`config.mk`:
```
export PLATFORM = asap7
export DESIGN_NAME = risc_control_unit
export DESIGN_NICKNAME = d
export VERILOG_FILES = /design/src/rtl/risc_pkg.sv /design/src/rtl/risc_decoder.sv /design/src/rtl/risc_control_unit.sv
export SDC_FILE = /design/constraint.sdc
export NUM_CORES = 1
export LEC_CHECK = 0
export BUFFER_PORTS_ARGS = -buffer_cell BUFx3_ASAP7_75t_R
export CAP_MARGIN = 15
export CORE_MARGIN = 1
export CORE_UTILIZATION = 46
export CORNER = TC
export CTS_CLUSTER_DIAMETER = 5
export CTS_CLUSTER_SIZE = 25
export DETAILED_ROUTE_END_ITERATION = 8
export GPL_TIMING_DRIVEN = 0
export HOLD_SLACK_MARGIN = 5.0
export PLACE_DENSITY = 0.73
export SYNTH_ARGS = -nofsm -noshare
export SYNTH_HDL_FRONTEND = slang
export SYNTH_SLANG_ARGS = --single-unit
```
`constraint.sdc`:
```
# times in ps, capacitances in fF
create_clock -name clk -period 760 [get_ports clk]
set_input_delay 76 -clock clk [delete_from_list [all_inputs] [get_ports clk]]
set_output_delay 76 -clock clk [all_outputs]
set_load 2 [all_outputs]
```
`src/rtl/risc_pkg.sv`:
```
// Shared types for the 16-bit RISC fetch/execute sequencer: opcodes, FSM states,
// default widths and the decoded control vector.
package risc_pkg;

    localparam int RISC_ADDR_W    = 16;
    localparam int RISC_MEM_DEPTH = 256;
    localparam int RISC_OPC_W     = 6;
    localparam int RISC_IMM_W     = 10;
    localparam int RISC_DATA_W    = 16;
    localparam int RISC_INSTR_W   = RISC_OPC_W + RISC_IMM_W;

    typedef enum logic [RISC_OPC_W-1:0] {
        OPC_NOP     = 6'h00,
        OPC_LOADA   = 6'h01,
        OPC_LOADB   = 6'h02,
        OPC_ADD     = 6'h03,
        OPC_READOUT = 6'h04,
        OPC_HALT    = 6'h3F
    } opcode_e;

    typedef enum logic [2:0] {
        ST_IDLE,
        ST_FETCH,
        ST_EXEC,
        ST_WAIT_OUT,
        ST_HALTED
    } state_e;

    typedef struct packed {
        logic ld_a;
        logic ld_b;
        logic alu_add;
        logic readout;
        logic halt;
        logic illegal;
    } ctrl_t;

    function automatic logic [RISC_OPC_W-1:0] opcode_of(input logic [RISC_INSTR_W-1:0] instr);
        return instr[RISC_INSTR_W-1 -: RISC_OPC_W];
    endfunction

    function automatic logic [RISC_IMM_W-1:0] operand_of(input logic [RISC_INSTR_W-1:0] instr);
        return instr[RISC_IMM_W-1:0];
    endfunction

endpackage

```
`src/rtl/risc_decoder.sv`:
```
// Combinational opcode decoder; at most one of the datapath strobes is ever set,
// and anything outside the defined opcode set is flagged illegal.
module risc_decoder
    import risc_pkg::*;
(
    input  logic [RISC_OPC_W-1:0] opcode,
    output ctrl_t                 ctrl
);

    always_comb begin
        ctrl = '0;
        case (opcode)
            OPC_NOP:     ;
            OPC_LOADA:   ctrl.ld_a    = 1'b1;
            OPC_LOADB:   ctrl.ld_b    = 1'b1;
            OPC_ADD:     ctrl.alu_add = 1'b1;
            OPC_READOUT: ctrl.readout = 1'b1;
            OPC_HALT:    ctrl.halt    = 1'b1;
            default:     ctrl.illegal = 1'b1;
        endcase
    end

endmodule

```
`src/rtl/risc_control_unit.sv`:
```
// Fetch/execute sequencer: owns PC and IR, walks FETCH/EXEC/WAIT_OUT and issues
// one-cycle strobes decoded from the registered instruction only.
module risc_control_unit
    import risc_pkg::*;
#(
    parameter int ADDR_W    = RISC_ADDR_W,
    parameter int MEM_DEPTH = RISC_MEM_DEPTH,
    parameter int OPC_W     = RISC_OPC_W,
    parameter int IMM_W     = RISC_IMM_W,
    parameter int DATA_W    = RISC_DATA_W
) (
    input  logic                      clk,
    input  logic                      rst,
    input  logic                      start,
    output logic [ADDR_W-1:0]         imem_addr,
    input  logic [OPC_W+IMM_W-1:0]    imem_instr,
    output logic                      ld_a,
    output logic                      ld_b,
    output logic                      alu_add,
    output logic [DATA_W-1:0]         imm,
    output logic                      out_valid,
    input  logic                      out_ready,
    output logic                      busy,
    output logic                      halted,
    output logic                      illegal
);

    localparam int INSTR_W = OPC_W + IMM_W;
    localparam logic [ADDR_W-1:0] LAST_ADDR = ADDR_W'(MEM_DEPTH - 1);

    state_e               state_reg, state_next;
    logic [ADDR_W-1:0]    pc_reg, pc_next;
    logic [INSTR_W-1:0]   ir_reg, ir_next;
    logic                 illegal_reg, illegal_next;
    ctrl_t                ctrl;
    logic                 at_last_addr;

    risc_decoder u_decoder (
        .opcode (ir_reg[INSTR_W-1 -: OPC_W]),
        .ctrl   (ctrl)
    );

    // Execution stops after the last valid word instead of wrapping to address 0.
    assign at_last_addr = (pc_reg == LAST_ADDR);

    always_ff @(posedge clk or posedge rst) begin
        if (rst) begin
            state_reg   <= ST_IDLE;
            pc_reg      <= '0;
            ir_reg      <= '0;
            illegal_reg <= 1'b0;
        end else begin
            state_reg   <= state_next;
            pc_reg      <= pc_next;
            ir_reg      <= ir_next;
            illegal_reg <= illegal_next;
        end
    end

    always_comb begin
        state_next   = state_reg;
        pc_next      = pc_reg;
        ir_next      = ir_reg;
        illegal_next = illegal_reg;
        ld_a         = 1'b0;
        ld_b         = 1'b0;
        alu_add      = 1'b0;
        out_valid    = 1'b0;
        busy         = 1'b0;
        halted       = 1'b0;

        case (state_reg)
            ST_IDLE: begin
                if (start) begin
                    pc_next    = '0;
                    state_next = ST_FETCH;
                end
            end

            ST_HALTED: begin
                halted = 1'b1;
                if (start) begin
                    pc_next      = '0;
                    illegal_next = 1'b0;
                    state_next   = ST_FETCH;
                end
            end

            ST_FETCH: begin
                busy       = 1'b1;
                ir_next    = imem_instr;
                state_next = ST_EXEC;
            end

            ST_EXEC: begin
                busy    = 1'b1;
                ld_a    = ctrl.ld_a;
                ld_b    = ctrl.ld_b;
                alu_add = ctrl.alu_add;
                if (ctrl.illegal) begin
                    illegal_next = 1'b1;
                    state_next   = ST_HALTED;
                end else if (ctrl.halt) begin
                    state_next = ST_HALTED;
                end else if (ctrl.readout) begin
                    state_next = ST_WAIT_OUT;
                end else if (at_last_addr) begin
                    state_next = ST_HALTED;
                end else begin
                    pc_next    = pc_reg + ADDR_W'(1);
                    state_next = ST_FETCH;
                end
            end

            ST_WAIT_OUT: begin
                busy      = 1'b1;
                out_valid = 1'b1;
                // The transfer happens on the ready cycle; PC advance follows the EXEC rule.
                if (out_ready) begin
                    if (at_last_addr) begin
                        state_next = ST_HALTED;
                    end else begin
                        pc_next    = pc_reg + ADDR_W'(1);
                        state_next = ST_FETCH;
                    end
                end
            end

            default: begin
                state_next = ST_IDLE;
            end
        endcase
    end

    assign imem_addr = pc_reg;
    assign imm       = {{(DATA_W-IMM_W){1'b0}}, ir_reg[IMM_W-1:0]};
    assign illegal   = illegal_reg;

endmodule

```
# == Word level (Yosys, flattened, before mapping) ==
# Cells that the tools add are included.
# word_totals
reg_bits,36
elab_cells,60
# op_classes
eq_ne,17
add_sub_neg,1
n_mux,28
reduce_logical,10
# ops
op,n
$mux 16,6
$pmux 16 s3,1
$mux 3,6
$add 16x1->16 const B,1
$eq 16x8->1 const B,1
$mux 1,13
$eq 6x2->1 const B,2
$ne 2x2->1 const B,6
$pmux 3 s4,1
$eq 3x2->1 const B,2
$eq 6x1->1 const B,1
$eq 6x3->1 const B,1
$eq 6x6->1 const B,1
$logic_not 6->1,1
$reduce_and 6->1,1
$reduce_or 6->1,1
$eq 3x1->1 const B,1
$eq 3x3->1 const B,1
$logic_not 3->1,1
$reduce_and 3->1,1
$reduce_bool 3->1,1
$reduce_or 3->1,1
$ne 2x1->1 const B,1
$pmux 1 s2,1
3 further kinds,3

# == Longest topological paths before layout ==
# Gate-level depths: netlist (run 1).
# logic_depth
depth_word,6
depth_mapped,8
depth_no_buf,5

# == Hierarchy ==
# Synthesis (run 1) repeated with hierarchy kept, for this count alone.
# unflattened
hier_cells,255
area_unflattened_um2,33.811
# by_module_without_submodules
module,cells_per_inst,seq_area_each_um2,n_inst,area_each_um2
risc_control_unit,242,13.647,1,32.280
risc_decoder,13,0.000,1,1.531

# == Worst setup path before layout (run 1) ==
# No wires, ideal clock.
# synth_path
path_type,reg-to-reg
start,register pc_reg[0] (netlist: imem_addr[0])
end,register pc_reg[14] (netlist: imem_addr[14])
period_less_slack_ps,319.9
path_stages_with_launch,6
t_required_ps,731.4
arrival_ps,291.3
setup_slack_ps,440.1
setup_ps,28.6
cell_sequence,DFFASRHQNx1 OR3x2 OR4x2 OR5x1 OR5x1 OAI21x1
# synth_between
elab_chain_len,6
elab_cells_between_ends,8
# synth_lines
item,line_no,rtl
from (decl),risc_control_unit.sv:32,"logic [ADDR_W-1:0] pc_reg, pc_next;"
from (signal assigned),risc_control_unit.sv:54,pc_reg <= pc_next;
$add 16x1->16 or $eq 16x8->1 (tied branches),"risc_control_unit.sv:110, risc_control_unit.sv:123, risc_control_unit.sv:44",
$mux 16 *,"risc_control_unit.sv:107, risc_control_unit.sv:120",
$mux 16,risc_control_unit.sv:105,end else if (ctrl.readout) begin
$mux 16,risc_control_unit.sv:103,end else if (ctrl.halt) begin
$mux 16,risc_control_unit.sv:100,if (ctrl.illegal) begin
$pmux 16 s3 *,risc_control_unit.sv:72,case (state_reg)
# Mark *: on every way between the ends. The rest lies on a longest branch, timed or not. The select of a mux whose other input is x is not followed.
# A chain may end at the register's enable or synchronous reset.

# == Worst setup path after layout (run 1) ==
# layout_path
start,register state_reg[1]
end,output ld_b
# layout_between
elab_chain_len,2
# layout_lines
item,line_no,rtl
from (decl),risc_control_unit.sv:31,"state_e state_reg, state_next;"
from (signal assigned),risc_control_unit.sv:53,state_reg <= state_next;
$eq 3x2->1,risc_control_unit.sv:72,
$mux 1,risc_control_unit.sv:72,
to (decl),risc_control_unit.sv:18,"output logic ld_b,"
# Every way passes these cells.

==> results of run 1 <==
## synth_stat cells (2+ instances only)
cell         number
AND2x2            6
AND3x1            9
AND4x1            5
AND5x1            4
AO21x1            9
AO221x1           3
AOI211x1          3
AOI21x1          12
BUFx2            24
BUFx3             3
DFFASRHQNx1      36
INVx1            35
NAND2x1          25
NOR2x1            7
OA211x2           2
OA21x2           20
OAI21x1           4
OAI22x1           4
OR2x2             4
OR3x1            16
OR4x1             7
OR4x2             3
OR5x1             6
## metal layers
layer | vias up | wire length, um | GRT usage, %
M2 | 1363 | 238 | 16.3
M4 | 34 | 61 | 3.23
M5 | 0 | 25 | 2.41
M6 | 0 | 0 | 0
M3 | 131 | 325 | 14.4
M1 | 1021 | - | -
M7 | - | 0 | 0
## final timing paths
kind | endpoint | from | cells after the start
hold reg to reg | imem_addr[7] | imem_addr[7] | 1
max in group asynchronous | ir_reg[0] | rst | 4
setup / recovery | ld_b | state_reg[1] | 5
setup reg to reg | imem_addr[12] | state_reg[1] | 8
min in group clk | ir_reg[11] | imem_instr[11] | 2
hold / removal | imem_addr[9] | rst | 2
## through the flow
step	instances	cell area [um^2]	setup slack (ps)	total power, mW
after floorplan	295	34.8	440	0.225
after global placement	409	41.2	424	0.259
after detailed placement	409	41.2	422	0.260
after CTS	417	41.9	368	0.293
after global routing	419	42.3	354	0.305
final	419	42.3	369	0.292
## kinds of logic after synthesis
kind of cell / synth area share (%)
other cells: 0.264
simple gates: 26.7
buf+inv: 11.5
flops: 41.2
compound gates: 20.4
## critical path, delay by kind of cell, from the launching register on
family / cells / cell delay [ps]
flip-flops: 1 / 80
buffers and inverters: 2 / 64
AND/OR/NAND/NOR: 3 / 117
## area by class of cell
type / count / area [um^2]
Multi-Input combinational cell: 153 / 15.6
Tap cell: 62 / 1.81
Inverter: 35 / 1.53
Clock buffer: 7 / 0.642
Clock inverter: 1 / 0.0729
Timing Repair Buffer: 54 / 4.96
Sequential cell: 36 / 13.6
Buffer: 29 / 2.27
Tie cell: 42 / 1.84
Fill cell: 423 / 28.2
## power breakdown
group | switching [mW] | internal [mW] | leakage, nW
sequential | 0.0167 | 0.0719 | 5.99
clock | 0.0190 | 0.0140 | 0.793
combinational | 0.0903 | 0.0801 | 26.1
total | 0.126 | 0.166 | 32.9
==> out/results.ini, run 1 <==
[pwr]
p_leak_nw = 32.9
p_per_area_nw_per_um2 = 6900
ir_drop_v = 0.00172

[setup_path]
endpoint_kind = output port
max_stage_delay_ps = 80
crit_type = flop to output port
cp_slowest_cell = DFFASRHQNx1
timing.critical_path.mode_cell = AND3x1
crit_path_cell_trace = INVx1 -> AND3x1 -> AND3x1 -> AND3x1 -> BUFx3
critPathLaunchType = flop
crit_required_ps = 684
arrival_ps = 315
r2r_slack_ps = 419
crit_fanout = 8

[timing]
rsz0062_at_grt = false
relSlewSlack_pct = 77.4
fmax_ghz = 2.56
finalCritPeriodShare_pct = 51.4
fin_skew_ps = 4.91
setup_violations = 0
hold_viol_final = 0
worst_slew_pin_slew_ps = 72.4
slew_violations = 0
timing.hold.ws_ps = 28.2
min_period_ps = 391
tns_ps = 0

[clocking]
postCtsSetupRepairBufs = 0
numCtsBuffers = 5
ctsResizeCount = 0
clkTransAtPathRegs_ps = 35
cts_root_buf = BUFx2
ctsLongestPathBuffers = 2
cts_sinks = 36
cts_hold_buf = 0
htree_num_levels = 2
insertion_delay_ps = 53
cts_tree = built

[synth]
ys_seq_area_share_pct = 41.2
yosys.area.top_type = DFFASRHQNx1
synthCells = 255
syn-cell-area_um2 = 33.1
ys_seq_elements = 36
syn_area_per_cell_um2 = 0.130
ys_types = 31
yosys.area.top_type_share_pct = 41.2
async_flop_share_pct = 100
synth_flop_cell = DFFASRHQNx1
yosysWarnings = 1
yosys-top-cells-area = DFFASRHQNx1 (41%), NAND2x1 (6.6%), OA21x2 (6.2%), BUFx2 (5.3%), INVx1 (4.6%)

[hold_path]
min_path_type = input pin to asynchronous set/reset pin

[cells_and_area]
final_cell_mix = BUFx3 (55), DFFASRHQNx1 (36), TIEHIx1 (36)
drive_gt1_share_pct = 35.9
post-route-util_pct = 60.0
area.growth.synth_to_final_pct = 27.9
antenna_cells = 0
layout_commonest_cell = BUFx3
finalNetCount = 376

[placed_design]
gp_congestion = 0.582
dp_hpwl_um = 493
port_buffers = 52

[run]
cap_violations = 0

[drt]
ant_nets = 0
drt_iter0_drc = 61
post_drt_wl_per_cell_um = 1.55
totalWireLength_um = 651
drc = 0
vias_per_cell = 6.08
vias = 2549
firstDrtPassIters = 4

[floorplan]
fp-row-count = 31
design.core.area_um2 = 70.5
io_pins = 59
start_util_pct = 46.9
die_y_um = 10.5
dieArea_um2 = 110
die_w_um = 10.5

[grt]
grt-ovfl-total = 0
grt_start_max_net_pins = 37
first_global_vias = 2406
grt_pass1_wl_mm = 1.07
grt_usage_pct = 7.40

[outcome]
outcome = finished clean

Note: power is estimated with default switching activity, not from simulation.
==> run 2: changes to the inputs <==
ABC_AREA = 1   (was unset)
PLACE_DENSITY = 0.75   (was 0.73)
clock period = 330 ps   (was 760 ps; I/O delays follow)
==> run 2 against run 1 <==
Net effect:
- wire length decreased by 4.9%
- global-route usage is 0.37 points lower
- power grew 130%
- setup slack worse by 360 ps
- clock power rose by 110%
- largest cell class unchanged
==> out/results.ini, run 2 <==
[clocking]
ctsLongestPathBuffers = 2  ; unchanged
cts_root_buf = BUFx2  ; unchanged
numCtsBuffers = 5  ; unchanged
cts_tree = built  ; unchanged
clkTransAtPathRegs_ps = 40  ; was 35 ps
cts_sinks = 36  ; unchanged
htree_num_levels = 2  ; unchanged
insertion_delay_ps = 55  ; was 53 ps
ctsResizeCount = 0  ; unchanged

[drt]
vias = 2444  ; was 2549
post_drt_wl_per_cell_um = 1.35  ; was 1.55 um
vias_per_cell = 5.32  ; was 6.08
ant_nets = 0  ; unchanged
drc = 0  ; unchanged
totalWireLength_um = 619  ; was 651 um
drt_iter0_drc = 34  ; was 61
firstDrtPassIters = 3  ; was 4

[floorplan]
die_w_um = 10.5  ; about the same
io_pins = 59  ; unchanged
dieArea_um2 = 111  ; was 110 um^2
start_util_pct = 47.2  ; was 46.9%
fp-row-count = 31  ; unchanged
design.core.area_um2 = 71.0  ; was 70.5 um^2
die_y_um = 10.5  ; about the same

[placed_design]
dp_hpwl_um = 457  ; was 493 um
post-place-ws_ps = 10.8  ; was 422 ps
port_buffers = 52  ; unchanged
dp.cells = 410  ; was 409
gp_congestion = 0.527  ; was 0.582

[setup_path]
crit_fanout = 10  ; was 8
r2r_slack_ps = 11  ; was 419 ps
arrival_ps = 355  ; was 315 ps
crit_type = flop to flop  ; was flop to output port
endpoint_kind = flop  ; was output port
crit_end = imem_addr[2]  ; was ld_b
crit_start = state_reg[2]  ; was state_reg[1]
critPathLaunchType = flop  ; unchanged
rr_endpoint = imem_addr[2]  ; was imem_addr[12]
worst-r2r-cell-count = 10  ; was 8
r2r_start = state_reg[2]  ; was state_reg[1]
crit_required_ps = 366  ; was 684 ps

[cells_and_area]
fill_cells = 446  ; was 423
final_cell_mix = BUFx3 (59), BUFx2 (58), DFFASRHQNx1 (36), TIEHIx1 (36)  ; was BUFx3 (55), DFFASRHQNx1 (36), TIEHIx1 (36)
layout_commonest_cell = BUFx3  ; unchanged
instances_no_fill = 459  ; was 419
antenna_cells = 0  ; unchanged
post-route-util_pct = 64.1  ; was 60.0%
drive_gt1_share_pct = 38.8  ; was 35.9%
area.growth.synth_to_final_pct = 35.7  ; was 27.9%
finalNetCount = 416  ; was 376

[grt]
grt_start_max_net_pins = 37  ; unchanged
grt_usage_pct = 7.02  ; was 7.40%
grt_pass1_wl_mm = 1.00  ; was 1.07 mm
grt-ovfl-total = 0  ; unchanged
first_global_vias = 2334  ; was 2406

[run]
cap_violations = 0  ; unchanged

[timing]
min_period_ps = 319
hold_viol_final = 0  ; unchanged
finalCritPeriodShare_pct = 96.7
setup_violations = 0  ; unchanged
tns_ps = 0  ; unchanged
timing.hold.ws_ps = 7.27  ; was 28.2 ps
slew_violations = 0  ; unchanged
rsz0062_at_grt = false  ; unchanged
relSlewSlack_pct = 57.9  ; was 77.4%
fin_skew_ps = 5.74  ; was 4.91 ps
worst_slew_pin_slew_ps = 135  ; was 72.4 ps
finalWorstSetupSlack_ps = 10.9  ; was 369 ps
fmax_ghz = 3.13

[synth]
yosys.area.top_type_share_pct = 40.7  ; was 41.2%
ys_types = 29  ; was 31
ys_seq_area_share_pct = 40.7  ; was 41.2%
synth.most_common_cell = DFFASRHQNx1  ; unchanged
ys_seq_elements = 36  ; unchanged
synthCells = 256  ; was 255
synthTopCellsByCount = DFFASRHQNx1 (36), INVx1 (34), NAND2x1 (34), NOR2x1 (32), OAI21x1 (21)  ; was DFFASRHQNx1 (36), INVx1 (35), NAND2x1 (25), BUFx2 (24), OA21x2 (20)
async_flop_share_pct = 100  ; unchanged
yosysWarnings = 1  ; unchanged
syn-cell-area_um2 = 33.5  ; was 33.1 um^2
yosys.area.top_type = DFFASRHQNx1  ; unchanged
yosys-top-cells-area = DFFASRHQNx1 (41%), NAND2x1 (8.9%), NOR2x1 (8.4%), OAI21x1 (7.3%), AO21x1 (5.0%)  ; was DFFASRHQNx1 (41%), NAND2x1 (6.6%), OA21x2 (6.2%), BUFx2 (5.3%), INVx1 (4.6%)
syn_area_per_cell_um2 = 0.131  ; was 0.130 um^2
synth_flop_cell = DFFASRHQNx1  ; unchanged

[pwr]
ir_drop_v = 0.00574  ; was 0.00172 V
p_per_area_nw_per_um2 = 14900  ; was 6900 nW/um^2
p_leak_nw = 35.7  ; was 32.9 nW

[hold_path]
min_path_type = input pin to flop  ; was input pin to asynchronous set/reset pin
hold_depth = 3

[outcome]
outcome = finished clean  ; unchanged

-- run 2: worst max-delay path, cell delays in order, from the launching register on --
cell	delay [ps]
DFFASRHQNx1	85
INVx3	15
NOR2x1	19
AND2x2	32
INVx2	15
OAI21x1	20
NOR2x2	18
NAND2x2	37
BUFx12f	32
NAND2x1	12
OAI21x1	9
-- run 2: routing by layer --
metal / vias up / global-route usage [%] / wire length (um)
M1: 1012 / - / -
M2: 1272 / 14.1 / 219
M3: 122 / 14.4 / 311
M4: 38 / 2.52 / 53
M5: 0 / 3.27 / 35
M6: 0 / 0 / 0
M7: - / 0 / 0
-- run 2: per-stage QoR --
stage	total power, mW	instance area [um^2]
finish	0.679	45.5
global route	0.710	45.5
CTS	0.664	43.9
global placement	0.587	41.6
detailed placement	0.591	41.6
floorplan	0.511	35.3
-- run 2: what timing repair did --
action / 4_1_cts / 5_1_grt
endpoints found under the setup margin: 0 / 10
hold buffers: 22 / 11
setup buffers: 0 / 6
hold endpoints to repair: 18 / 24
-- run 2: kinds of logic after synthesis --
kind of cell,Yosys count,synth area share (%)
simple gates,92,25.9
buf+inv,64,11.3
compound gates,51,16.6
flops,36,40.7
xor+xnor,11,5.26
other cells,2,0.261
-- run 2: final cells by class --
class | count | area (um^2) | area share [%]
multi-input cells | 154 | 16.0 | 35.2
flip-flops and latches | 36 | 13.6 | 30.0
clock buffers | 5 | 0.365 | 0.801
tie cells | 42 | 1.84 | 4.04
clock inverters | 3 | 0.277 | 0.609
repair buffers | 93 | 7.77 | 17.1
well taps | 62 | 1.81 | 3.97
plain buffers | 22 | 1.81 | 3.97
inverters | 42 | 1.97 | 4.33
-- run 2: how the worst min path moves through the flow --
stage	from	endpoint	slack, ps
after floorplan	imem_instr[7]	ir_reg[7]	41
after global placement	imem_instr[2]	ir_reg[2]	56
after detailed placement	imem_instr[1]	ir_reg[1]	56
after CTS	imem_instr[2]	ir_reg[2]	5
after global routing	imem_instr[7]	ir_reg[7]	4
final	imem_instr[7]	ir_reg[7]	7
-- run 2: power by group --
part           switching [mW]  internal, mW
combinational           0.221         0.186
clock                  0.0500        0.0204
sequential             0.0404         0.161
total                   0.311         0.368
